This design was run with modified .lib files in place of the original ASAP7 PDK's. Gate delays, capacitances and power were changed (see the excerpt below), so these are not the results of the original ASAP7. The PDK's .lef, .gds and wire RC files are unchanged.

### src/rtl/uart_pkg.sv
// Shared UART definitions used by the transmitter and receiver.
// Frame states, parity modes and the default oversampling rate.
package uart_pkg;

    typedef enum logic [2:0] {
        IDLE  = 3'd0,
        START = 3'd1,
        DATA  = 3'd2,
        PAR   = 3'd3,
        STOP  = 3'd4
    } uart_state_e;

    localparam int PAR_NONE = 0;
    localparam int PAR_EVEN = 1;
    localparam int PAR_ODD  = 2;

    localparam int OVERSAMPLE_DEF = 16;

    // Counter width able to hold 0..n-1, never narrower than one bit.
    function automatic int cnt_w(input int n);
        return (n <= 2) ? 1 : $clog2(n);
    endfunction

endpackage

### src/rtl/uart_tx_if.sv
// Byte handshake into the UART transmitter.
// The producer is the master; the transmitter is the slave.
interface uart_tx_if #(
    parameter int DATA_BITS = 8
);

    logic [DATA_BITS-1:0] in_data;
    logic                 in_valid;
    logic                 in_ready;

    modport master (
        output in_data,
        output in_valid,
        input  in_ready
    );

    modport slave (
        input  in_data,
        input  in_valid,
        output in_ready
    );

endinterface

### src/rtl/uart_bit_timer.sv
// Oversampling tick counter marking the end of each serial bit.
// A clear holds the count at zero and ignores a coincident tick.
module uart_bit_timer
    import uart_pkg::*;
#(
    parameter int OVERSAMPLE = OVERSAMPLE_DEF
) (
    input  logic clk,
    input  logic rst,
    input  logic baud_tick,
    input  logic clear,
    output logic bit_end
);

    localparam int CW = cnt_w(OVERSAMPLE);
    localparam logic [CW-1:0] LAST = CW'(OVERSAMPLE - 1);

    logic [CW-1:0] cnt_q;
    logic [CW-1:0] cnt_d;

    // Advance on ticks, wrap at the last tick of the bit.
    always_comb begin
        bit_end = baud_tick && (cnt_q == LAST);
        cnt_d   = cnt_q;
        if (clear) begin
            cnt_d = '0;
        end else if (baud_tick) begin
            cnt_d = bit_end ? '0 : cnt_q + 1'b1;
        end
    end

    // Counter register.
    always_ff @(posedge clk or posedge rst) begin
        if (rst) begin
            cnt_q <= '0;
        end else begin
            cnt_q <= cnt_d;
        end
    end

endmodule

### src/rtl/uart_tx.sv
// UART transmitter: one-byte holding register feeding an LSB-first
// shifter framed with start, optional parity and 1 or 2 stop bits.
module uart_tx
    import uart_pkg::*;
#(
    parameter int DATA_BITS  = 8,
    parameter int OVERSAMPLE = OVERSAMPLE_DEF,
    parameter int PARITY     = PAR_NONE,
    parameter int STOP_BITS  = 1
) (
    input  logic     clk,
    input  logic     areset,
    input  logic     baud_tick,
    uart_tx_if.slave in_if,
    output logic     tx,
    output logic     busy,
    output logic     done
);

    localparam logic [2:0] BIT_LAST = 3'(DATA_BITS - 1);
    localparam logic       HAS_PAR  = (PARITY != PAR_NONE);
    localparam logic       ODD      = (PARITY == PAR_ODD);
    localparam logic       TWO_STOP = (STOP_BITS == 2);

    uart_state_e state_q, state_d;

    logic [DATA_BITS-1:0] shift_q, shift_d;
    logic [DATA_BITS-1:0] hold_q, hold_d;
    logic                 hold_valid_q, hold_valid_d;
    logic [2:0]           bit_q, bit_d;
    logic                 stop_q, stop_d;
    logic                 par_q, par_d;
    logic                 tx_q, tx_d;
    logic                 busy_q, busy_d;

    logic hs;
    logic load;
    logic last_stop;
    logic timer_clr;
    logic bit_end;

    uart_bit_timer #(
        .OVERSAMPLE(OVERSAMPLE)
    ) u_timer (
        .clk       (clk),
        .rst       (areset),
        .baud_tick (baud_tick),
        .clear     (timer_clr),
        .bit_end   (bit_end)
    );

    assign in_if.in_ready = ~hold_valid_q;
    assign tx             = tx_q;
    assign busy           = busy_q;

    assign hs        = in_if.in_valid & ~hold_valid_q;
    assign last_stop = ~TWO_STOP | stop_q;

    // Frame sequencing, holding register and next line level.
    // done is raised during the cycle whose tick closes the last
    // stop bit, so it overlaps the final high cycle of the frame.
    always_comb begin
        state_d      = state_q;
        shift_d      = shift_q;
        hold_d       = hold_q;
        hold_valid_d = hold_valid_q;
        bit_d        = bit_q;
        stop_d       = stop_q;
        par_d        = par_q;
        load         = 1'b0;
        timer_clr    = 1'b0;
        done         = 1'b0;

        unique case (state_q)
            IDLE: begin
                timer_clr = 1'b1;
                if (hold_valid_q) begin
                    load    = 1'b1;
                    state_d = START;
                end
            end
            START: begin
                if (bit_end) begin
                    state_d = DATA;
                end
            end
            DATA: begin
                if (bit_end) begin
                    shift_d = shift_q >> 1;
                    par_d   = par_q ^ shift_q[0];
                    if (bit_q == BIT_LAST) begin
                        bit_d   = '0;
                        stop_d  = 1'b0;
                        state_d = HAS_PAR ? PAR : STOP;
                    end else begin
                        bit_d = bit_q + 3'd1;
                    end
                end
            end
            PAR: begin
                if (bit_end) begin
                    stop_d  = 1'b0;
                    state_d = STOP;
                end
            end
            STOP: begin
                if (bit_end) begin
                    if (last_stop) begin
                        done = 1'b1;
                        if (hold_valid_q) begin
                            load      = 1'b1;
                            timer_clr = 1'b1;
                            state_d   = START;
                        end else begin
                            state_d = IDLE;
                        end
                    end else begin
                        stop_d = 1'b1;
                    end
                end
            end
            default: begin
                state_d = IDLE;
            end
        endcase

        // Shifter takes the held byte; parity restarts per frame.
        if (load) begin
            shift_d      = hold_q;
            par_d        = 1'b0;
            bit_d        = '0;
            stop_d       = 1'b0;
            hold_valid_d = 1'b0;
        end

        // A new byte lands after the unload so it is never lost.
        if (hs) begin
            hold_d       = in_if.in_data;
            hold_valid_d = 1'b1;
        end
    end

    // Line level and busy follow the state being entered.
    always_comb begin
        tx_d   = 1'b1;
        busy_d = (state_d != IDLE);
        unique case (state_d)
            IDLE:    tx_d = 1'b1;
            START:   tx_d = 1'b0;
            DATA:    tx_d = shift_d[0];
            PAR:     tx_d = par_d ^ ODD;
            STOP:    tx_d = 1'b1;
            default: tx_d = 1'b1;
        endcase
    end

    // State, datapath and registered outputs.
    always_ff @(posedge clk or posedge areset) begin
        if (areset) begin
            state_q      <= IDLE;
            shift_q      <= '0;
            hold_q       <= '0;
            hold_valid_q <= 1'b0;
            bit_q        <= '0;
            stop_q       <= 1'b0;
            par_q        <= 1'b0;
            tx_q         <= 1'b1;
            busy_q       <= 1'b0;
        end else begin
            state_q      <= state_d;
            shift_q      <= shift_d;
            hold_q       <= hold_d;
            hold_valid_q <= hold_valid_d;
            bit_q        <= bit_d;
            stop_q       <= stop_d;
            par_q        <= par_d;
            tx_q         <= tx_d;
            busy_q       <= busy_d;
        end
    end

endmodule

### src/flat_wrapper.sv
// flat-port wrapper written by rule: the top's interface ports become plain ports
module uart_tx_flat import uart_pkg::*;
#(
    parameter int DATA_BITS  = 8,
    parameter int OVERSAMPLE = OVERSAMPLE_DEF,
    parameter int PARITY     = PAR_NONE,
    parameter int STOP_BITS  = 1
)
  (clk, areset, baud_tick, tx, busy, done, in_if_in_data, in_if_in_valid, in_if_in_ready);
  uart_tx_if #(.DATA_BITS(DATA_BITS)) in_if_i ();
  input  logic clk;
  input  logic areset;
  input  logic baud_tick;
  output logic tx;
  output logic busy;
  output logic done;
  input wire logic [$bits(in_if_i.in_data)-1:0] in_if_in_data;
  input wire logic [$bits(in_if_i.in_valid)-1:0] in_if_in_valid;
  output wire logic [$bits(in_if_i.in_ready)-1:0] in_if_in_ready;
  assign in_if_i.in_data = in_if_in_data;
  assign in_if_i.in_valid = in_if_in_valid;
  assign in_if_in_ready = in_if_i.in_ready;
  uart_tx #(.DATA_BITS(DATA_BITS), .OVERSAMPLE(OVERSAMPLE), .PARITY(PARITY), .STOP_BITS(STOP_BITS)) u_core (.clk(clk), .areset(areset), .baud_tick(baud_tick), .in_if(in_if_i), .tx(tx), .busy(busy), .done(done));
endmodule
### config.mk
export PLATFORM = asap7
export DESIGN_NAME = uart_tx_flat
export DESIGN_NICKNAME = d
export VERILOG_FILES = /design/src/rtl/uart_pkg.sv /design/src/rtl/uart_tx_if.sv /design/src/rtl/uart_bit_timer.sv /design/src/rtl/uart_tx.sv /design/src/flat_wrapper.sv
export SDC_FILE = /design/constraint.sdc
export NUM_CORES = 1
export LEC_CHECK = 0
export BC_NLDM_LIB_FILES = /design/modified/asap7sc7p5t_AO_RVT_FF_nldm_211120.lib /design/modified/asap7sc7p5t_INVBUF_RVT_FF_nldm_220122.lib /design/modified/asap7sc7p5t_OA_RVT_FF_nldm_211120.lib /design/modified/asap7sc7p5t_SIMPLE_RVT_FF_nldm_211120.lib /design/modified/asap7sc7p5t_SEQ_RVT_FF_nldm_220123.lib
export BUFFER_PORTS_ARGS = -buffer_cell BUFx2_ASAP7_75t_R
export CAP_MARGIN = 20
export CORE_UTILIZATION = 50
export CORNER = BC
export DETAILED_ROUTE_END_ITERATION = 8
export PLACE_DENSITY = 0.67
export SETUP_SLACK_MARGIN = 40.0
export SLEW_MARGIN = 20
export SYNTH_ARGS = -nofsm -noshare
export SYNTH_HDL_FRONTEND = slang
export SYNTH_SLANG_ARGS = --single-unit
### constraint.sdc
# times in ps, capacitances in fF
create_clock -name clk -period 430 [get_ports clk]
set_clock_uncertainty 10 [all_clocks]
set_input_delay 86 -clock clk [delete_from_list [all_inputs] [get_ports clk]]
set_output_delay 86 -clock clk [all_outputs]
set_load 10 [all_outputs]
### asap7_excerpts/config.mk
# Excerpt of asap7/config.mk
# A value set with ?= is a default, which the design's own settings replace.
export DONT_USE_CELLS          = *x1p*_ASAP7* *xp*_ASAP7*
export DONT_USE_CELLS          += SDF* ICG*
export IO_PLACER_H             ?= M4
export IO_PLACER_V             ?= M5
export PLACE_DENSITY ?= 0.60
export MIN_ROUTING_LAYER       ?= M2
export MIN_CLK_ROUTING_LAYER   ?= M4
export MAX_ROUTING_LAYER       ?= M7
### asap7_excerpts/tech.lef
# Excerpt of asap7/lef/asap7_tech_1x_201209.lef
LAYER M1
  TYPE ROUTING ;
  DIRECTION VERTICAL ;
  PITCH 0.036 ;
  WIDTH 0.018 ;
END M1
LAYER M2
  TYPE ROUTING ;
  DIRECTION HORIZONTAL ;
  WIDTH 0.018 ;
  PITCH 0.045 0.036 ;
END M2
LAYER M3
  TYPE ROUTING ;
  DIRECTION VERTICAL ;
  PITCH 0.036 ;
  WIDTH 0.018 ;
END M3
LAYER M4
  TYPE ROUTING ;
  DIRECTION HORIZONTAL ;
  PITCH 0.048 ;
  WIDTH 0.024 ;
END M4
LAYER M5
  TYPE ROUTING ;
  DIRECTION VERTICAL ;
  PITCH 0.048 ;
  WIDTH 0.024 ;
END M5
LAYER M6
  TYPE ROUTING ;
  DIRECTION HORIZONTAL ;
  PITCH 0.064 ;
  WIDTH 0.032 ;
END M6
LAYER M7
  TYPE ROUTING ;
  DIRECTION VERTICAL ;
  PITCH 0.064 ;
  WIDTH 0.032 ;
  TYPE ROUTING ;
  DIRECTION VERTICAL ;
END M7
# Excerpt of asap7/lef/asap7sc7p5t_28_R_1x_220121a.lef
SITE asap7sc7p5t
  CLASS CORE ;
  SIZE 0.054 BY 0.270 ;
END asap7sc7p5t
### asap7_excerpts/setRC.tcl
# Excerpt of asap7/setRC.tcl
# kohm/um and fF/um, for estimates until the routed wires are extracted.
set_layer_rc -layer M2 -resistance 4.62311E-02 -capacitance 1.84542E-01
set_layer_rc -layer M3 -resistance 3.63251E-02 -capacitance 1.53955E-01
set_layer_rc -layer M4 -resistance 2.03083E-02 -capacitance 1.89434E-01
set_layer_rc -layer M5 -resistance 1.93005E-02 -capacitance 1.71593E-01
set_layer_rc -layer M6 -resistance 1.18619E-02 -capacitance 1.76146E-01
set_layer_rc -layer M7 -resistance 1.25311E-02 -capacitance 1.47030E-01
set_wire_rc -signal -resistance 3.23151E-02 -capacitance 1.73323E-01
set_wire_rc -clock -resistance 5.13971E-02 -capacitance 1.44549E-01
### asap7_excerpts/modified/cells.lib
/* Modified .lib (not the original ASAP7 values) */
/* Excerpt of the modified library that the flow read. It holds, for a selection of cell families,
   the type with the most instances after synthesis of run 1. Some cells of the worst setup path
   after layout of run 1 are included. Delay tables are given for some arcs of that path, cut to the
   rows and columns near its slews and loads. Further tables are examples, with their first few
   index points only. All files have the units and conditions of the first. Everything else is left
   out. */
/* /design/modified/asap7sc7p5t_AO_RVT_FF_nldm_211120.lib (modified) */
library (asap7sc7p5t_AO_RVT_FF_nldm_211120) {
  delay_model : table_lookup;
  capacitive_load_unit (1,ff);
  leakage_power_unit : "1pW";
  time_unit : "1ps";
  voltage_unit : "1V";
  input_threshold_pct_fall : 50;
  input_threshold_pct_rise : 50;
  nom_voltage : 0.77;
  output_threshold_pct_fall : 50;
  output_threshold_pct_rise : 50;
  slew_lower_threshold_pct_fall : 10;
  slew_lower_threshold_pct_rise : 10;
  slew_upper_threshold_pct_fall : 90;
  slew_upper_threshold_pct_rise : 90;
  lu_table_template (delay_template_7x7_x1) {
    variable_1 : input_net_transition;
    variable_2 : total_output_net_capacitance;
  }
  cell (AO221x1_ASAP7_75t_R) {
    area : 0.1458;
    leakage_power () {
      value : 65.2126;
    }
    pin (Y) {
      direction : output;
      function : "(A1 * A2) + (B1 * B2) + (C)";
      timing () {
        related_pin : "A1";
        timing_sense : positive_unate;
        timing_type : combinational;
        cell_rise (delay_template_7x7_x1) {
          index_1 ("5, 10, 20");
          index_2 ("0.72, 1.44");
          values ( \
            "15.7174, 17.7344", \
            "16.7741, 18.7939", \
            "19.1708, 21.1827" \
          );
        }
      }
    }
    pin (A1) {
      direction : input;
      capacitance : 0.770865;
      rise_capacitance : 0.759814;
      fall_capacitance : 0.770865;
    }
    pin (A2) {
      direction : input;
      capacitance : 0.720612;
      rise_capacitance : 0.716431;
      fall_capacitance : 0.720612;
    }
    pin (B1) {
      direction : input;
      capacitance : 0.838539;
      rise_capacitance : 0.838519;
      fall_capacitance : 0.838539;
    }
    pin (B2) {
      direction : input;
      capacitance : 0.790251;
      rise_capacitance : 0.790251;
      fall_capacitance : 0.782791;
    }
    pin (C) {
      direction : input;
      capacitance : 0.785586;
      rise_capacitance : 0.774231;
      fall_capacitance : 0.785586;
    }
  }
}
/* /design/modified/asap7sc7p5t_INVBUF_RVT_FF_nldm_220122.lib (modified) */
library (asap7sc7p5t_INVBUF_RVT_FF_nldm_211120) {
  lu_table_template (delay_template_7x7_x1) {
    variable_1 : input_net_transition;
    variable_2 : total_output_net_capacitance;
  }
  power_lut_template (power_template_7x7_x1) {
    variable_1 : input_transition_time;
    variable_2 : total_output_net_capacitance;
  }
  cell (BUFx2_ASAP7_75t_R) {
    area : 0.0729;
    leakage_power () {
      value : 70.4527;
    }
    pin (Y) {
      direction : output;
      function : "A";
      timing () {
        related_pin : "A";
        timing_sense : positive_unate;
        timing_type : combinational;
        cell_rise (delay_template_7x7_x1) {
          index_1 ("5, 10, 20");
          index_2 ("2.88, 5.76, 11.52, 23.04");
          values ( \
            "11.0564, 14.0502, 19.715, 30.8511", \
            "12.1778, 15.1734, 20.8372, 31.9702", \
            "14.1621, 17.1502, 22.8132, 33.9541" \
          );
        }
      }
    }
    pin (A) {
      direction : input;
      capacitance : 0.703991;
      rise_capacitance : 0.703991;
      fall_capacitance : 0.703581;
    }
  }
  cell (INVx1_ASAP7_75t_R) {
    area : 0.04374;
    leakage_power () {
      value : 43.7057;
    }
    pin (Y) {
      direction : output;
      function : "!A";
      timing () {
        related_pin : "A";
        timing_sense : negative_unate;
        timing_type : combinational;
        cell_rise (delay_template_7x7_x1) {
          index_1 ("5, 10, 20");
          index_2 ("0.72, 1.44, 2.88");
          values ( \
            "3.91253, 5.40021, 8.31334", \
            "5.02593, 6.66703, 9.56703", \
            "6.60162, 8.7815, 12.2165" \
          );
        }
      }
      internal_power () {
        related_pin : "A";
        rise_power (power_template_7x7_x1) {
          index_1 ("5, 10");
          index_2 ("0.72, 1.44, 2.88");
          values ( \
            "0.131136, 0.135058, 0.138276", \
            "0.126261, 0.128622, 0.131011" \
          );
        }
      }
    }
    pin (A) {
      direction : input;
      capacitance : 0.909342;
      rise_capacitance : 0.909292;
      fall_capacitance : 0.909342;
    }
  }
}
/* /design/modified/asap7sc7p5t_OA_RVT_FF_nldm_211120.lib (modified) */
library (asap7sc7p5t_OA_RVT_FF_nldm_211120) {
  lu_table_template (delay_template_7x7_x1) {
    variable_1 : input_net_transition;
    variable_2 : total_output_net_capacitance;
  }
  power_lut_template (power_template_7x7_x1) {
    variable_1 : input_transition_time;
    variable_2 : total_output_net_capacitance;
  }
  cell (OA21x2_ASAP7_75t_R) {
    area : 0.10206;
    leakage_power () {
      value : 74.5876;
    }
    pin (Y) {
      direction : output;
      function : "(A1 * B) + (A2 * B)";
      timing () {
        related_pin : "A1";
        timing_sense : positive_unate;
        timing_type : combinational;
        cell_rise (delay_template_7x7_x1) {
          index_1 ("5, 10");
          index_2 ("1.44, 2.88, 5.76");
          values ( \
            "16.5691, 19.25, 23.842", \
            "18.1173, 20.7988, 25.3873" \
          );
        }
      }
      internal_power () {
        related_pin : "B";
        when : "(!A1 * A2)";
        rise_power (power_template_7x7_x1) {
          index_1 ("5, 10, 20");
          index_2 ("1.44, 2.88, 5.76");
          values ( \
            "0.203412, 0.212825, 0.223315", \
            "0.197885, 0.206673, 0.217721", \
            "0.193429, 0.199718, 0.203592" \
          );
        }
      }
    }
    pin (A1) {
      direction : input;
      capacitance : 0.636908;
      rise_capacitance : 0.628424;
      fall_capacitance : 0.636908;
    }
    pin (A2) {
      direction : input;
      capacitance : 0.667945;
      rise_capacitance : 0.667945;
      fall_capacitance : 0.667874;
    }
    pin (B) {
      direction : input;
      capacitance : 0.655411;
      rise_capacitance : 0.655411;
      fall_capacitance : 0.64813;
    }
  }
}
/* /design/modified/asap7sc7p5t_SIMPLE_RVT_FF_nldm_211120.lib (modified) */
library (asap7sc7p5t_SIMPLE_RVT_FF_nldm_250407) {
  lu_table_template (delay_template_7x7) {
    variable_1 : input_net_transition;
    variable_2 : total_output_net_capacitance;
  }
  cell (AND2x2_ASAP7_75t_R) {
    area : 0.08748;
    cell_leakage_power : 99.6146;
    leakage_power () {
      value : 99.6146;
    }
    pin (Y) {
      direction : output;
      function : "(A * B)";
    }
    pin (A) {
      direction : input;
      capacitance : 0.865256;
      rise_capacitance : 0.865256;
      fall_capacitance : 0.847981;
    }
    pin (B) {
      direction : input;
      capacitance : 0.882827;
      rise_capacitance : 0.881493;
      fall_capacitance : 0.882827;
    }
  }
  cell (AND4x1_ASAP7_75t_R) {
    area : 0.10206;
    pin (Y) {
      direction : output;
      function : "(A * B * C * D)";
      timing () {
        related_pin : "C";
        timing_sense : positive_unate;
        timing_type : combinational;
        cell_rise (delay_template_7x7) {
          index_1 ("5, 10, 20");
          index_2 ("2.88, 5.76, 11.52");
          values ( \
            "21.4283, 27.6366, 39.1356", \
            "21.9791, 28.193, 39.6874", \
            "23.0341, 29.2545, 40.7493" \
          );
        }
      }
      timing () {
        related_pin : "D";
        timing_sense : positive_unate;
        timing_type : combinational;
        cell_rise (delay_template_7x7) {
          index_1 ("40, 80");
          index_2 ("0.72, 1.44");
          values ( \
            "18.2142, 20.4012", \
            "19.7945, 22.0262" \
          );
        }
      }
    }
    pin (A) {
      direction : input;
      capacitance : 1.00611;
      rise_capacitance : 1.00427;
      fall_capacitance : 1.00611;
    }
    pin (B) {
      direction : input;
      capacitance : 0.939204;
      rise_capacitance : 0.939204;
      fall_capacitance : 0.923073;
    }
    pin (C) {
      direction : input;
      capacitance : 0.93653;
      rise_capacitance : 0.93653;
      fall_capacitance : 0.918967;
    }
    pin (D) {
      direction : input;
      capacitance : 0.963986;
      rise_capacitance : 0.963986;
      fall_capacitance : 0.945307;
    }
  }
  cell (NAND2x1_ASAP7_75t_R) {
    area : 0.08748;
    cell_leakage_power : 52.5764;
    leakage_power () {
      value : 52.5764;
    }
    pin (Y) {
      direction : output;
      function : "(!A) + (!B)";
      timing () {
        related_pin : "A";
        timing_sense : negative_unate;
        timing_type : combinational;
        cell_rise (delay_template_7x7) {
          index_1 ("5, 10, 20");
          index_2 ("0.72, 1.44");
          values ( \
            "6.35905, 8.0009", \
            "7.70306, 9.35472", \
            "10.0813, 12.0465" \
          );
        }
      }
    }
    pin (A) {
      direction : input;
      capacitance : 1.45662;
      rise_capacitance : 1.45662;
      fall_capacitance : 1.41117;
    }
    pin (B) {
      direction : input;
      capacitance : 1.45874;
      rise_capacitance : 1.45657;
      fall_capacitance : 1.45874;
    }
  }
  cell (NOR2x1_ASAP7_75t_R) {
    area : 0.08748;
    cell_leakage_power : 33.0285;
    leakage_power () {
      value : 33.0285;
    }
    pin (Y) {
      direction : output;
      function : "(!A * !B)";
      timing () {
        related_pin : "A";
        timing_sense : negative_unate;
        timing_type : combinational;
        cell_rise (delay_template_7x7) {
          index_1 ("5, 10, 20");
          index_2 ("0.72, 1.44, 2.88");
          values ( \
            "6.58985, 8.42458, 12.0131", \
            "7.77353, 9.66682, 13.2732", \
            "9.29849, 11.5558, 15.5631" \
          );
        }
      }
    }
    pin (A) {
      direction : input;
      capacitance : 1.31822;
      rise_capacitance : 1.27383;
      fall_capacitance : 1.31822;
    }
    pin (B) {
      direction : input;
      capacitance : 1.33607;
      rise_capacitance : 1.33607;
      fall_capacitance : 1.3337;
    }
  }
  cell (OR3x1_ASAP7_75t_R) {
    area : 0.08748;
    cell_leakage_power : 88.8242;
    leakage_power () {
      value : 88.8242;
    }
    pin (Y) {
      direction : output;
      function : "(A) + (B) + (C)";
      timing () {
        related_pin : "A";
        timing_sense : positive_unate;
        timing_type : combinational;
        cell_rise (delay_template_7x7) {
          index_1 ("5, 10, 20");
          index_2 ("0.72, 1.44");
          values ( \
            "9.58611, 11.5835", \
            "10.9365, 12.9364", \
            "12.7811, 14.8097" \
          );
        }
      }
    }
    pin (A) {
      direction : input;
      capacitance : 0.849804;
      rise_capacitance : 0.849804;
      fall_capacitance : 0.848207;
    }
    pin (B) {
      direction : input;
      capacitance : 0.797143;
      rise_capacitance : 0.781898;
      fall_capacitance : 0.797143;
    }
    pin (C) {
      direction : input;
      capacitance : 0.840148;
      rise_capacitance : 0.823112;
      fall_capacitance : 0.840148;
    }
  }
  cell (TIEHIx1_ASAP7_75t_R) {
    area : 0.04374;
    cell_leakage_power : 0.916737;
    leakage_power () {
      value : 0.916737;
    }
    pin (H) {
      direction : output;
      function : "1";
    }
  }
  cell (XOR2x2_ASAP7_75t_R) {
    area : 0.16038;
    cell_leakage_power : 121.444;
    leakage_power () {
      value : 121.444;
    }
    pin (Y) {
      direction : output;
      function : "(A * !B) + (!A * B)";
      timing () {
        related_pin : "A";
        timing_sense : non_unate;
        timing_type : combinational;
        cell_rise (delay_template_7x7) {
          index_1 ("5, 10");
          index_2 ("1.44, 2.88");
          values ( \
            "23.2362, 25.8367", \
            "24.7122, 27.3169" \
          );
        }
      }
    }
    pin (A) {
      direction : input;
      capacitance : 1.20495;
      rise_capacitance : 1.11165;
      fall_capacitance : 1.20495;
    }
    pin (B) {
      direction : input;
      capacitance : 1.30891;
      rise_capacitance : 1.30891;
      fall_capacitance : 1.30099;
    }
  }
}
/* /design/modified/asap7sc7p5t_SEQ_RVT_FF_nldm_220123.lib (modified) */
library (asap7sc7p5t_SEQ_RVT_FF_nldm_220123) {
  lu_table_template (delay_template_7x7) {
    variable_1 : input_net_transition;
    variable_2 : total_output_net_capacitance;
  }
  power_lut_template (passive_power_template_7x1) {
    variable_1 : input_transition_time;
  }
  cell (DFFASRHQNx1_ASAP7_75t_R) {
    area : 0.37908;
    leakage_power () {
      value : 120.123;
    }
    pin (QN) {
      direction : output;
      function : "IQN";
      timing () {
        related_pin : "CLK";
        timing_sense : non_unate;
        timing_type : rising_edge;
        cell_rise (delay_template_7x7) {
          index_1 ("5, 10, 20");
          index_2 ("0.72, 1.44");
          values ( \
            "31.0329, 33.9997", \
            "32.3056, 35.2808", \
            "34.5801, 37.5557" \
          );
        }
      }
    }
    pin (CLK) {
      direction : input;
      capacitance : 0.568562;
      rise_capacitance : 0.568562;
      fall_capacitance : 0.568343;
      internal_power () {
        when : "(!D * !RESETN * !SETN * !QN)";
        rise_power (passive_power_template_7x1) {
          index_1 ("5, 10, 20");
          values ( \
            "0.24753, 0.243948, 0.240479" \
          );
        }
      }
    }
    pin (D) {
      direction : input;
      capacitance : 0.704475;
      rise_capacitance : 0.704475;
      fall_capacitance : 0.701177;
    }
    pin (RESETN) {
      direction : input;
      capacitance : 0.907287;
      rise_capacitance : 0.907287;
      fall_capacitance : 0.904342;
    }
    pin (SETN) {
      direction : input;
      capacitance : 1.31584;
      rise_capacitance : 1.31318;
      fall_capacitance : 1.31584;
    }
    ff (IQN,IQNN) {
      clear : "!SETN";
      clocked_on : "CLK";
      next_state : "!D";
      preset : "!RESETN";
    }
  }
}
(results with the modified .lib)
Word level (Yosys, flattened, before mapping)
Cells that the tools add are included.
{"block": "word_totals", "reg_bits": 30, "out_inout_bits": 4}
{"block": "classes", "n_mux": 30, "add_sub_neg": 2, "eq_ne": 9, "bitwise": 3, "reduce_logical": 8}
{"operator": "$mux 3", "count": 10}
{"operator": "$mux 8", "count": 3}
{"operator": "$pmux 3 s5", "count": 1}
{"operator": "$eq 3x2->1 const B", "count": 4}
{"operator": "$mux 4", "count": 3}
{"operator": "$mux 1", "count": 10}
{"operator": "$reduce_bool 2->1", "count": 4}
{"operator": "$eq 3x1->1 const B", "count": 2}
{"operator": "$eq 3x3->1 const B", "count": 2}
{"operator": "$add 4x1->4 const B", "count": 1}
{"operator": "$eq 4x4->1 const B", "count": 1}
{"operator": "$pmux 1 s2", "count": 2}
{"operator": "$add 3x1->3 const B", "count": 1}
{"operator": "$logic_not 3->1", "count": 1}
{"operator": "$pmux 1 s3", "count": 1}
{"operator": "$reduce_bool 3->1", "count": 1}
{"operator": "$reduce_and 2->1", "count": 1}
{"operator": "$and 1x1->1", "count": 1}
{"operator": "$logic_and 1x1->1", "count": 1}
{"operator": "$not 1->1", "count": 1}
{"operator": "$xor 1x1->1", "count": 1}

Depth between registers and ports, before layout
Gate-level depths: netlist of run 1.
{"block": "depth", "depth_word": 6, "mapped_depth": 7}

Hierarchy
From an unflattened synthesis of run 1, not the netlist that was laid out.
{"block": "hier_totals", "hier_cells": 141, "area_unflattened_um2": 22.118}
{"module": "uart_tx", "area_per_inst_um2": 19.085, "instances": 1, "cells_per_inst": 120, "seq_area_each_um2": 9.856}
{"module": "uart_bit_timer", "area_per_inst_um2": 3.033, "instances": 1, "cells_per_inst": 21, "seq_area_each_um2": 1.516}

Least setup slack after synthesis of run 1
Ideal clock, no wire load.
{"block": "synth_timing", "kind": "input port to output port", "startpoint": "input baud_tick", "endpoint": "output done", "n_path_buf": 1, "required_ps": 334.0, "t_arrival_ps": 153.7, "path_slack_ps": 180.3, "stages": 3, "path_cell_list": "AND4x1 BUFx3 AND4x1"}
{"block": "synth_via", "elab_chain_cells": 3}
{"element": "from (decl)", "line": "flat_wrapper.sv:13", "text": "input logic baud_tick;"}
{"element": "$logic_and 1x1->1", "line": "uart_bit_timer.sv:23", "text": "bit_end = baud_tick && (cnt_q == LAST);"}
{"element": "$mux 1", "line": "uart_tx.sv:107", "text": "if (bit_end) begin"}
{"element": "$mux 1", "line": "uart_tx.sv:74", "text": "unique case (state_q)"}
{"element": "to (decl)", "line": "flat_wrapper.sv:16", "text": "output logic done;"}
Every way passes these cells.

Final worst setup path of run 1
Same ends and word-level chain as after synthesis.

Cells and area after synthesis of run 1, for the excerpt's cell types
{"cell": "DFFASRHQNx1", "count": 30, "total_area_um2": 11.372}
{"cell": "INVx1", "count": 23, "total_area_um2": 1.006}
{"cell": "NAND2x1", "count": 11, "total_area_um2": 0.962}
{"cell": "OA21x2", "count": 10, "total_area_um2": 1.021}
{"cell": "NOR2x1", "count": 9, "total_area_um2": 0.787}
{"cell": "AO221x1", "count": 6, "total_area_um2": 0.875}
{"cell": "AND2x2", "count": 5, "total_area_um2": 0.437}
{"cell": "OR3x1", "count": 4, "total_area_um2": 0.350}
{"cell": "BUFx2", "count": 3, "total_area_um2": 0.219}
{"cell": "XOR2x2", "count": 2, "total_area_um2": 0.321}
{"cell": "AND4x1", "count": 2, "total_area_um2": 0.204}
{"cell": "TIEHIx1", "count": 1, "total_area_um2": 0.044}
{"cell": "other types (20)", "count": 37, "total_area_um2": 4.389}
{"cell": "all cells", "count": 143, "total_area_um2": 21.987}

Worst setup path after layout of run 1, arc by arc
With extracted wires. A load is pins plus wire; the timer also models wire resistance, so a delay can differ from the table's value at that load.
{"block": "layout_launch", "kind": "input port to output port", "port_arrival_ps": 86.0}
{"cell": "BUFx2", "pins": "A->Y", "edge_in_out": "rise->rise", "wire_delay_in_ps": 0.1, "input_transition_ps": 0.2, "fanout": 4, "load_cap_fF": 4.52, "cell_delay_ps": 11.6}
{"cell": "AND4x1", "pins": "C->Y", "edge_in_out": "rise->rise", "wire_delay_in_ps": 0.2, "input_transition_ps": 12.3, "fanout": 9, "load_cap_fF": 10.82, "cell_delay_ps": 37.9}
{"cell": "AND4x1", "pins": "D->Y", "edge_in_out": "rise->rise", "wire_delay_in_ps": 1.1, "input_transition_ps": 53.4, "fanout": 1, "load_cap_fF": 0.76, "cell_delay_ps": 18.8}
{"cell": "BUFx2", "pins": "A->Y", "edge_in_out": "rise->rise", "wire_delay_in_ps": 0.1, "input_transition_ps": 8.2, "fanout": 1, "load_cap_fF": 10.19, "cell_delay_ps": 18.5}
{"block": "layout_path_end", "t_arrival_ps": 175.3, "required_ps": 334.0, "path_slack_ps": 158.7}

(results with the modified .lib)
==> results of run 1 <==
[how the worst min path moves through the flow]
stage	from	depth (start not counted)	to	slack, ps
after global routing	u_core.shift_q[1]$_DFFE_PP0P_	2	u_core.shift_q[1]$_DFFE_PP0P_	33
final	u_core.shift_q[2]$_DFFE_PP0P_	2	u_core.shift_q[2]$_DFFE_PP0P_	32
after detailed placement	u_core.shift_q[6]$_DFFE_PP0P_	2	u_core.shift_q[6]$_DFFE_PP0P_	32
after global placement	u_core.shift_q[6]$_DFFE_PP0P_	2	u_core.shift_q[6]$_DFFE_PP0P_	32
after CTS	u_core.shift_q[2]$_DFFE_PP0P_	2	u_core.shift_q[2]$_DFFE_PP0P_	32
after floorplan	u_core.shift_q[1]$_DFFE_PP0P_	2	u_core.shift_q[1]$_DFFE_PP0P_	30
[registers in the layout, summed over array words and instances (netlist names)]
register,count
u_core.hold_valid_q,1
u_core.tx,1
u_core.bit_q,3
u_core.par_q,1
u_core.shift_q,8
u_core.hold_q,8
u_core.u_timer.cnt_q,4
u_core.state_q,3
u_core.busy,1
[worst min-delay path, stage by stage, from the launching register on]
cell         delay (ps)
DFFASRHQNx1          33
INVx1                 6
AO221x1              13
[synthesized netlist by cell type (2+ instances only)]
| cell | instances |
|---|---|
| OA21x2 | 10 |
| OR4x1 | 2 |
| BUFx2 | 3 |
| AO21x1 | 5 |
| OAI21x1 | 5 |
| OA211x2 | 3 |
| OR5x1 | 2 |
| INVx1 | 23 |
| OR2x2 | 3 |
| NOR2x1 | 9 |
| AND4x1 | 2 |
| OR3x1 | 4 |
| AO221x1 | 6 |
| AND2x2 | 5 |
| NAND2x1 | 11 |
| AND3x1 | 4 |
| XOR2x2 | 2 |
| DFFASRHQNx1 | 30 |
[logic make-up (layout without fill, tap and decap cells)]
kind of cell	count (synthesis)	after routing	share of synthesized area [%]
and+or+nand+nor	46	46	19.8
AOI/OAI and AO/OA	35	35	19.8
xor gates and xnor gates	3	3	2.19
other	1	30	0.199
DFF	30	30	51.7
buffers and inverters	28	47	6.23
[area by class of cell]
| cell class | count | area (um^2) |
|---|---|---|
| fillers | 232 | 16.6 |
| flip-flops and latches | 30 | 11.4 |
| multi-input cells | 84 | 9.20 |
| well taps | 48 | 1.40 |
| tie cells | 30 | 1.31 |
| repair buffers | 15 | 1.09 |
| inverters | 24 | 1.06 |
| clock buffers | 7 | 0.612 |
| clock inverters | 1 | 0.0583 |
[metrics by stage]
stage	instance area, um^2	worst slack (ps)	cells	hold WS (ps)	utilization [%]
2_1_floorplan	23.3	180	172	30.0	-
3_3_place_gp	25.4	161	231	31.7	59.6
3_5_place_dp	25.4	160	231	31.9	59.6
4_1_cts	26.1	160	239	32.0	61.2
5_1_grt	26.1	157	239	33.1	61.2
6_report	26.1	159	239	31.8	61.2
[where the power goes]
part / switching [W] / internal, W / total, W
combinational: 0.0000943 / 0.0000641 / 0.000158
sequential: 0.0000420 / 0.000118 / 0.000160
clock: 0.0000399 / 0.0000210 / 0.0000608
total: 0.000176 / 0.000203 / 0.000379
[routing by layer]
layer / track usage, % / wire, um / up-vias
M1: - / - / 543
M6: 0 / 0 / 0
M7: 0 / 0 / -
M4: 2.78 / 24 / 16
M5: 2.79 / 15 / 0
M2: 14.0 / 140 / 771
M3: 11.6 / 164 / 60
==> results_dict.tcl, run 1 <==
set metrics [dict create \
    cp.required_ps 334 \
    post-dp-hpwl_um 259 \
    cts_resized 0 \
    syn_area_um2 22.0 \
    drc_errors 0 \
    critPathLaunchType "input pin" \
    max_cap_viol_count 0 \
    critical-path-top-delay-family "simple AND/OR/NAND/NOR gates" \
    ioPinCount 16 \
    grt_max_degree 31 \
    overflow 0 \
    fmax_mhz 3690 \
    synthArstFlopShare_pct 100 \
    clock_latency_ps 28 \
    cp-startpoint "baud_tick" \
    antenna_cells 0 \
    cp.depth 4 \
    setup_tns_ps 0 \
    grt_pass1_vias 1357 \
    dr.pass1.iters 4 \
    fin_crit_sh_pct 63.1 \
    synth_area_leaders "DFFASRHQNx1, OA21x2, INVx1" \
    netlist.area_leader.share_pct 51.7 \
    core_um2 42.7 \
    yosys_warnings 1 \
    gp_congestion 0.490 \
    port_buffers 15 \
    cts.sinks 30 \
    reg2reg_to "u_core.shift_q[4]$_DFFE_PP0P_" \
    root_buffer "BUFx2" \
    worst_setup_path_end_kind "output port" \
    vdd_drop_max_v 0.00210 \
    path_max_fanout 9 \
    post-cts-setup-buffers 0 \
    r2r-start "u_core.u_timer.cnt_q[0]$_DFFE_PP0P_" \
    hold_class "reg2reg" \
    grt_usage_pct 6.31 \
    drtIter0Drc 32 \
    crit_arrival_ps 175 \
    rrSetupSlack_ps 191 \
    p_total_w 0.000379 \
    finalMaxSlewViolations 0 \
    ys_seq_elements 30 \
    postSynthAreaPerCell_um2 0.154 \
    die-width_um 8.63 \
    slew_headroom_pct 51.3 \
    fin_nets 202 \
    setup.worst_path.end "done" \
    worst_pin_slew_ps 156 \
    mostFrequentLayoutCells "DFFASRHQNx1, TIEHIx1, INVx1" \
    cts_hold_buf 0 \
    fin_crit_ps 271 \
    ant_nets 0 \
    status "finished, final reports clean" \
    critPathBufInv 2 \
    critPathSlowestCell "AND4x1" \
    synthCells 143 \
    drive_gt1_share_pct 29.3 \
    synth_flop_cell "DFFASRHQNx1" \
    rows 24 \
    power_leakage_nw 9.56 \
    reg2regPathDepth 5 \
    htreeDepth 2 \
    wire_per_inst_um 1.44 \
    cellPowerDensity_nw_per_um2 14500 \
    cts.clk_slew.worst_paths_ps 18 \
    path_cells "BUFx2 > AND4x1 > AND4x1 > BUFx2" \
    rsz0062_at_grt "false" \
    area_growth_pct 18.8 \
    vias 1390 \
    synth_top_area_cell "DFFASRHQNx1" \
    synth_cell_type_count 32 \
    grt_pass1_wl_um 605 \
    setup_viol 0 \
    max_stage_delay_ps 38 \
    dieArea_um2 74.5 \
    ys_seq_area_share_pct 51.7 \
    drt-total-wl_um 345 \
    finalHoldViolCount 0 \
    cts_tree "built" \
    cts_made_buffers 5 \
    fp.dieH_um 8.63 \
    worstSetupPathType "in2out" \
    cts_max_path_buffers 2 \
    initial_core_util_pct 51.5 \
    viasPerCell 5.82 \
]
No activity file was read; power rests on OpenSTA's default activity.
==> inputs of run 2 (changes only) <==
Clock period 430 ps to 263 ps, I/O delays scaled along.
(results with the modified .lib)
==> results_dict.tcl, run 2 (synthesis results as in run 1) <==
set metrics [dict create \
    status "finished, final reports clean" \
    antenna_cells 0 \
    reg_top3 "u_core.hold_q x8, u_core.shift_q x8, u_core.u_timer.cnt_q x4" \
    viasPerCell 5.86 \
    fin_nets 207 \
    whs_ps 27.2 \
    vdd_drop_max_v 0.00362 \
    dpl.cell_count 233 \
    cellPowerDensity_nw_per_um2 23800 \
    ant_nets 0 \
    rrSetupSlack_ps 53 \
    setup_tns_ps 0 \
    worstSetupPathType "reg2out" \
    grt_max_degree 18 \
    drive_gt1_share_pct 31.6 \
    setup_viol 0 \
    crit_arrival_ps 154 \
    pre_cts_slack_ps 48.5 \
    ioPinCount 16 \
    cts.clk_slew.worst_paths_ps 17 \
    port_buffers 15 \
    overflow 0 \
    dr.pass1.iters 3 \
    area_growth_pct 20.8 \
    fmax_mhz 4610 \
    drtIter0Drc 26 \
    reg2regPathDepth 6 \
    drc_errors 0 \
    grt_usage_pct 6.47 \
    core_um2 42.7 \
    fin_crit_sh_pct 82.4 \
    cts_tree "built" \
    cp-startpoint "u_core.u_timer.cnt_q[2]$_DFFE_PP0P_" \
    hold_class "in2reg" \
    htreeDepth 2 \
    power_leakage_nw 9.94 \
    cts_hold_buf 0 \
    fin_crit_ps 217 \
    stdcell_count 244 \
    rsz0062_at_grt "false" \
    dieArea_um2 74.5 \
    slew_headroom_pct 71.1 \
    post-dp-hpwl_um 263 \
    die-width_um 8.63 \
    drt-total-wl_um 355 \
    worst_setup_path_end_kind "output port" \
    grt_pass1_wl_um 617 \
    grt_pass1_vias 1415 \
    hp-start "in_if_in_data[5]" \
    dr_wl_m4_um 28 \
    initial_core_util_pct 51.5 \
    cts.sinks 30 \
    r2r-start "u_core.u_timer.cnt_q[0]$_DFFE_PP0P_" \
    max_cap_viol_count 0 \
    worst_pin_slew_ps 92.5 \
    m3_length_um 173 \
    wire_per_inst_um 1.45 \
    critPathLaunchType "flip-flop" \
    rows 24 \
    wl_m2_um 138 \
    mostFrequentLayoutCells "DFFASRHQNx1, TIEHIx1, INVx1" \
    cts_made_buffers 5 \
    path_max_fanout 9 \
    finalMaxSlewViolations 0 \
    root_buffer "BUFx2" \
    gp_congestion 0.489 \
    vias 1430 \
    fp.dieH_um 8.63 \
    clock_latency_ps 28 \
    hold-path-cell-count 2 \
    finalHoldViolCount 0 \
    cp.required_ps 200 \
    cts_max_path_buffers 2 \
    fin_ws_ps 46.2 \
]
## run 2: changes by cell type in the layout (fill, tap and decap cells not counted)
cell    previous run  this run
BUFx3              0         5
AND4x2             0         1
AND4x1             2         1
## run 2: timing repair
action,4_1_cts,5_1_grt
gates resized for setup,1,0
setup buffers,2,1
setup endpoints to repair,1,1
## run 2: worst paths after layout
check	to
setup / recovery	done
max in group asynchronous	u_core.u_timer.cnt_q[2]$_DFFE_PP0P_
setup reg to reg	u_core.bit_q[2]$_DFFE_PP0P_
hold reg to reg	u_core.shift_q[5]$_DFFE_PP0P_
hold / removal	u_core.hold_q[5]$_DFFE_PP0P_
min in group asynchronous	u_core.hold_q[6]$_DFFE_PP0P_
## run 2: power breakdown
part | switching [W] | total [W] | internal (W)
clock | 0.0000646 | 0.0000988 | 0.0000343
sequential | 0.0000588 | 0.000252 | 0.000193
combinational | 0.000168 | 0.000281 | 0.000113
## run 2: area by class of cell
cell class                      count  area (um^2)
Tap cell                           48         1.40
Sequential cell                    30         11.4
Tie cell                           30         1.31
Clock inverter                      1       0.0583
Clock buffer                        7        0.612
Inverter                           24         1.06
Multi-Input combinational cell     84         9.21
Timing Repair Buffer               20         1.53
Fill cell                         261         16.1
## run 2: critical path, cell delays in order (launching register included)
cell and delay (ps):
DFFASRHQNx1 44, INVx1 12, AND4x2 30, AND4x1 18
BUFx2 19
## run 2: layer usage
metal,vias to the layer above,share of wire (%),GRT usage [%]
M7,-,0,0
M6,0,0,0
M5,0,3.9,2.79
M4,14,7.9,2.78
M3,56,49,12.4
M2,807,39,13.9
M1,553,-,-
## run 2: through the flow
| stage | instance area, um^2 | utilization (%) | total power, W |
|---|---|---|---|
| 6_report | 26.6 | 62.2 | 0.000631 |
| 2_1_floorplan | 23.3 | - | 0.000493 |
| 3_3_place_gp | 25.6 | 60.0 | 0.000520 |
| 5_1_grt | 26.6 | 62.2 | 0.000657 |
| 4_1_cts | 26.5 | 62.0 | 0.000631 |
| 3_5_place_dp | 25.6 | 60.0 | 0.000524 |
==> inputs of run 3 (changes only) <==
Clock period 263 ps to 200 ps, I/O delays scaled along.
(results with the modified .lib)
==> results_dict.tcl, run 3 (synthesis results as in run 1) <==
set metrics [dict create \
    dpl.cell_count 239 \
    grt_pass1_vias 1414 \
    fp.dieH_um 8.63 \
    power_leakage_nw 13.5 \
    critPathBufInv 2 \
    grt_pass1_wl_um 655 \
    p_total_w 0.000902 \
    finalMaxSlewViolations 0 \
    critPathSlowestCell "DFFASRHQNx1" \
    vias 1580 \
    rows 24 \
    dr.pass1.iters 2 \
    worst_pin_slew_ps 73.6 \
    reg_top3 "u_core.hold_q x8, u_core.shift_q x8, u_core.u_timer.cnt_q x4" \
    overflow 0 \
    critical-path-top-delay-family "simple AND/OR/NAND/NOR gates" \
    clock_latency_ps 28 \
    dr_wl_m4_um 42 \
    drtIter0Drc 34 \
    crit_arrival_ps 140 \
    drive_gt1_share_pct 42.9 \
    stdcell_count 272 \
    rrSetupSlack_ps 10 \
    ioPinCount 16 \
    setup_tns_ps 0 \
    wl_m2_um 150 \
    cts.sinks 30 \
    path_cells "BUFx3 > NOR2x2 > AND4x2 > AND4x2 > BUFx6f" \
    max_cap_viol_count 0 \
    drc_errors 0 \
    vdd_drop_max_v 0.00537 \
    grt_max_degree 19 \
    grt_usage_pct 6.87 \
    drt-total-wl_um 398 \
    port_buffers 15 \
    viasPerCell 5.81 \
    cts_made_buffers 5 \
    max_stage_delay_ps 38 \
    antenna_cells 0 \
    core_um2 42.7 \
    critPathLaunchType "flip-flop" \
    cellPowerDensity_nw_per_um2 30400 \
    cts_max_path_buffers 2 \
    cp.depth 5 \
    fmax_mhz 5260 \
    hold-path-cell-count 2 \
    ant_nets 0 \
    fin_crit_ps 190 \
    status "finished, final reports clean" \
    root_buffer "BUFx2" \
    gp_congestion 0.485 \
    fin_crit_sh_pct 95.1 \
    path_common_cell "AND4x2" \
    mostFrequentLayoutCells "BUFx3, DFFASRHQNx1, TIEHIx1" \
    setup_viol 0 \
    rsz0062_at_grt "true" \
    hold_class "in2reg" \
    m3_length_um 193 \
    cp.required_ps 150 \
    cts.clk_slew.worst_paths_ps 17 \
    worst_setup_path_end_kind "output port" \
    worstSetupPathType "reg2out" \
    die-width_um 8.63 \
    path_max_fanout 2 \
    fin_nets 235 \
    cts_tree "built" \
    htreeDepth 2 \
    slew_headroom_pct 77.0 \
    wire_per_inst_um 1.46 \
    cts_hold_buf 0 \
    finalHoldViolCount 0 \
    dieArea_um2 74.5 \
    area_growth_pct 35.1 \
    post-dp-hpwl_um 274 \
    reg2regPathDepth 6 \
    initial_core_util_pct 51.5 \
]
==> run 3: timing repair <==
action	CTS	global route
gates resized for setup	12	4
pin swaps	13	16
setup buffers	17	7
endpoints found under the setup margin	19	17
cloned	1	0
endpoints found under the hold margin	0	0
==> run 3: final cells by class <==
class,count,area (um^2)
clock buffer,7,0.612
tie,30,1.31
tap,48,1.40
inverter,24,1.06
sequential,30,11.4
clock inverter,1,0.0583
multi-input combinational,84,9.68
fill,221,13.0
timing repair buffer,48,4.20
==> run 3: worst reg2reg max path: stages, from the launching register on <==
cell,delay [ps]
DFFASRHQNx1,39
BUFx3,13
OR2x6,18
OR4x2,28
OR5x1,32
XOR2x2,29
AND2x4,11
==> run 3: final timing paths <==
path	startpoint	end
setup / recovery	u_core.u_timer.cnt_q[1]$_DFFE_PP0P_	done
hold / removal	in_if_in_data[3]	u_core.hold_q[3]$_DFFE_PP0P_
setup reg to reg	u_core.u_timer.cnt_q[0]$_DFFE_PP0P_	u_core.bit_q[2]$_DFFE_PP0P_
hold reg to reg	u_core.shift_q[4]$_DFFE_PP0P_	u_core.shift_q[3]$_DFFE_PP0P_
max in group asynchronous	areset	u_core.bit_q[1]$_DFFE_PP0P_
min in group asynchronous	areset	u_core.state_q[2]$_DFF_PP0_
==> run 3: metrics by stage <==
stage	instance area [um^2]	hold slack, ps	setup WS, ps	utilization [%]
3_5_place_dp	26.2	30.8	6.65	61.3
2_1_floorplan	23.3	29.4	5.39	-
3_3_place_gp	26.2	31.1	8.93	61.3
4_1_cts	28.9	14.5	10.6	67.6
5_1_grt	29.7	13.2	6.15	69.6
6_report	29.7	14.3	9.71	69.6
==> run 3: report_power, final <==
group,internal [W],switching (W)
combinational,0.000191,0.000256
clock,0.0000451,0.0000859
sequential,0.000254,0.0000709
total,0.000490,0.000412
==> run 3: per-layer routing <==
| metal | track usage, % | vias to the layer above | share of wire, % |
|---|---|---|---|
| M1 | - | 609 | - |
| M2 | 15.6 | 862 | 38 |
| M3 | 12.8 | 95 | 48 |
| M4 | 2.99 | 14 | 11 |
| M5 | 2.45 | 0 | 3.0 |
| M6 | 0 | 0 | 0 |
| M7 | 0 | - | 0 |
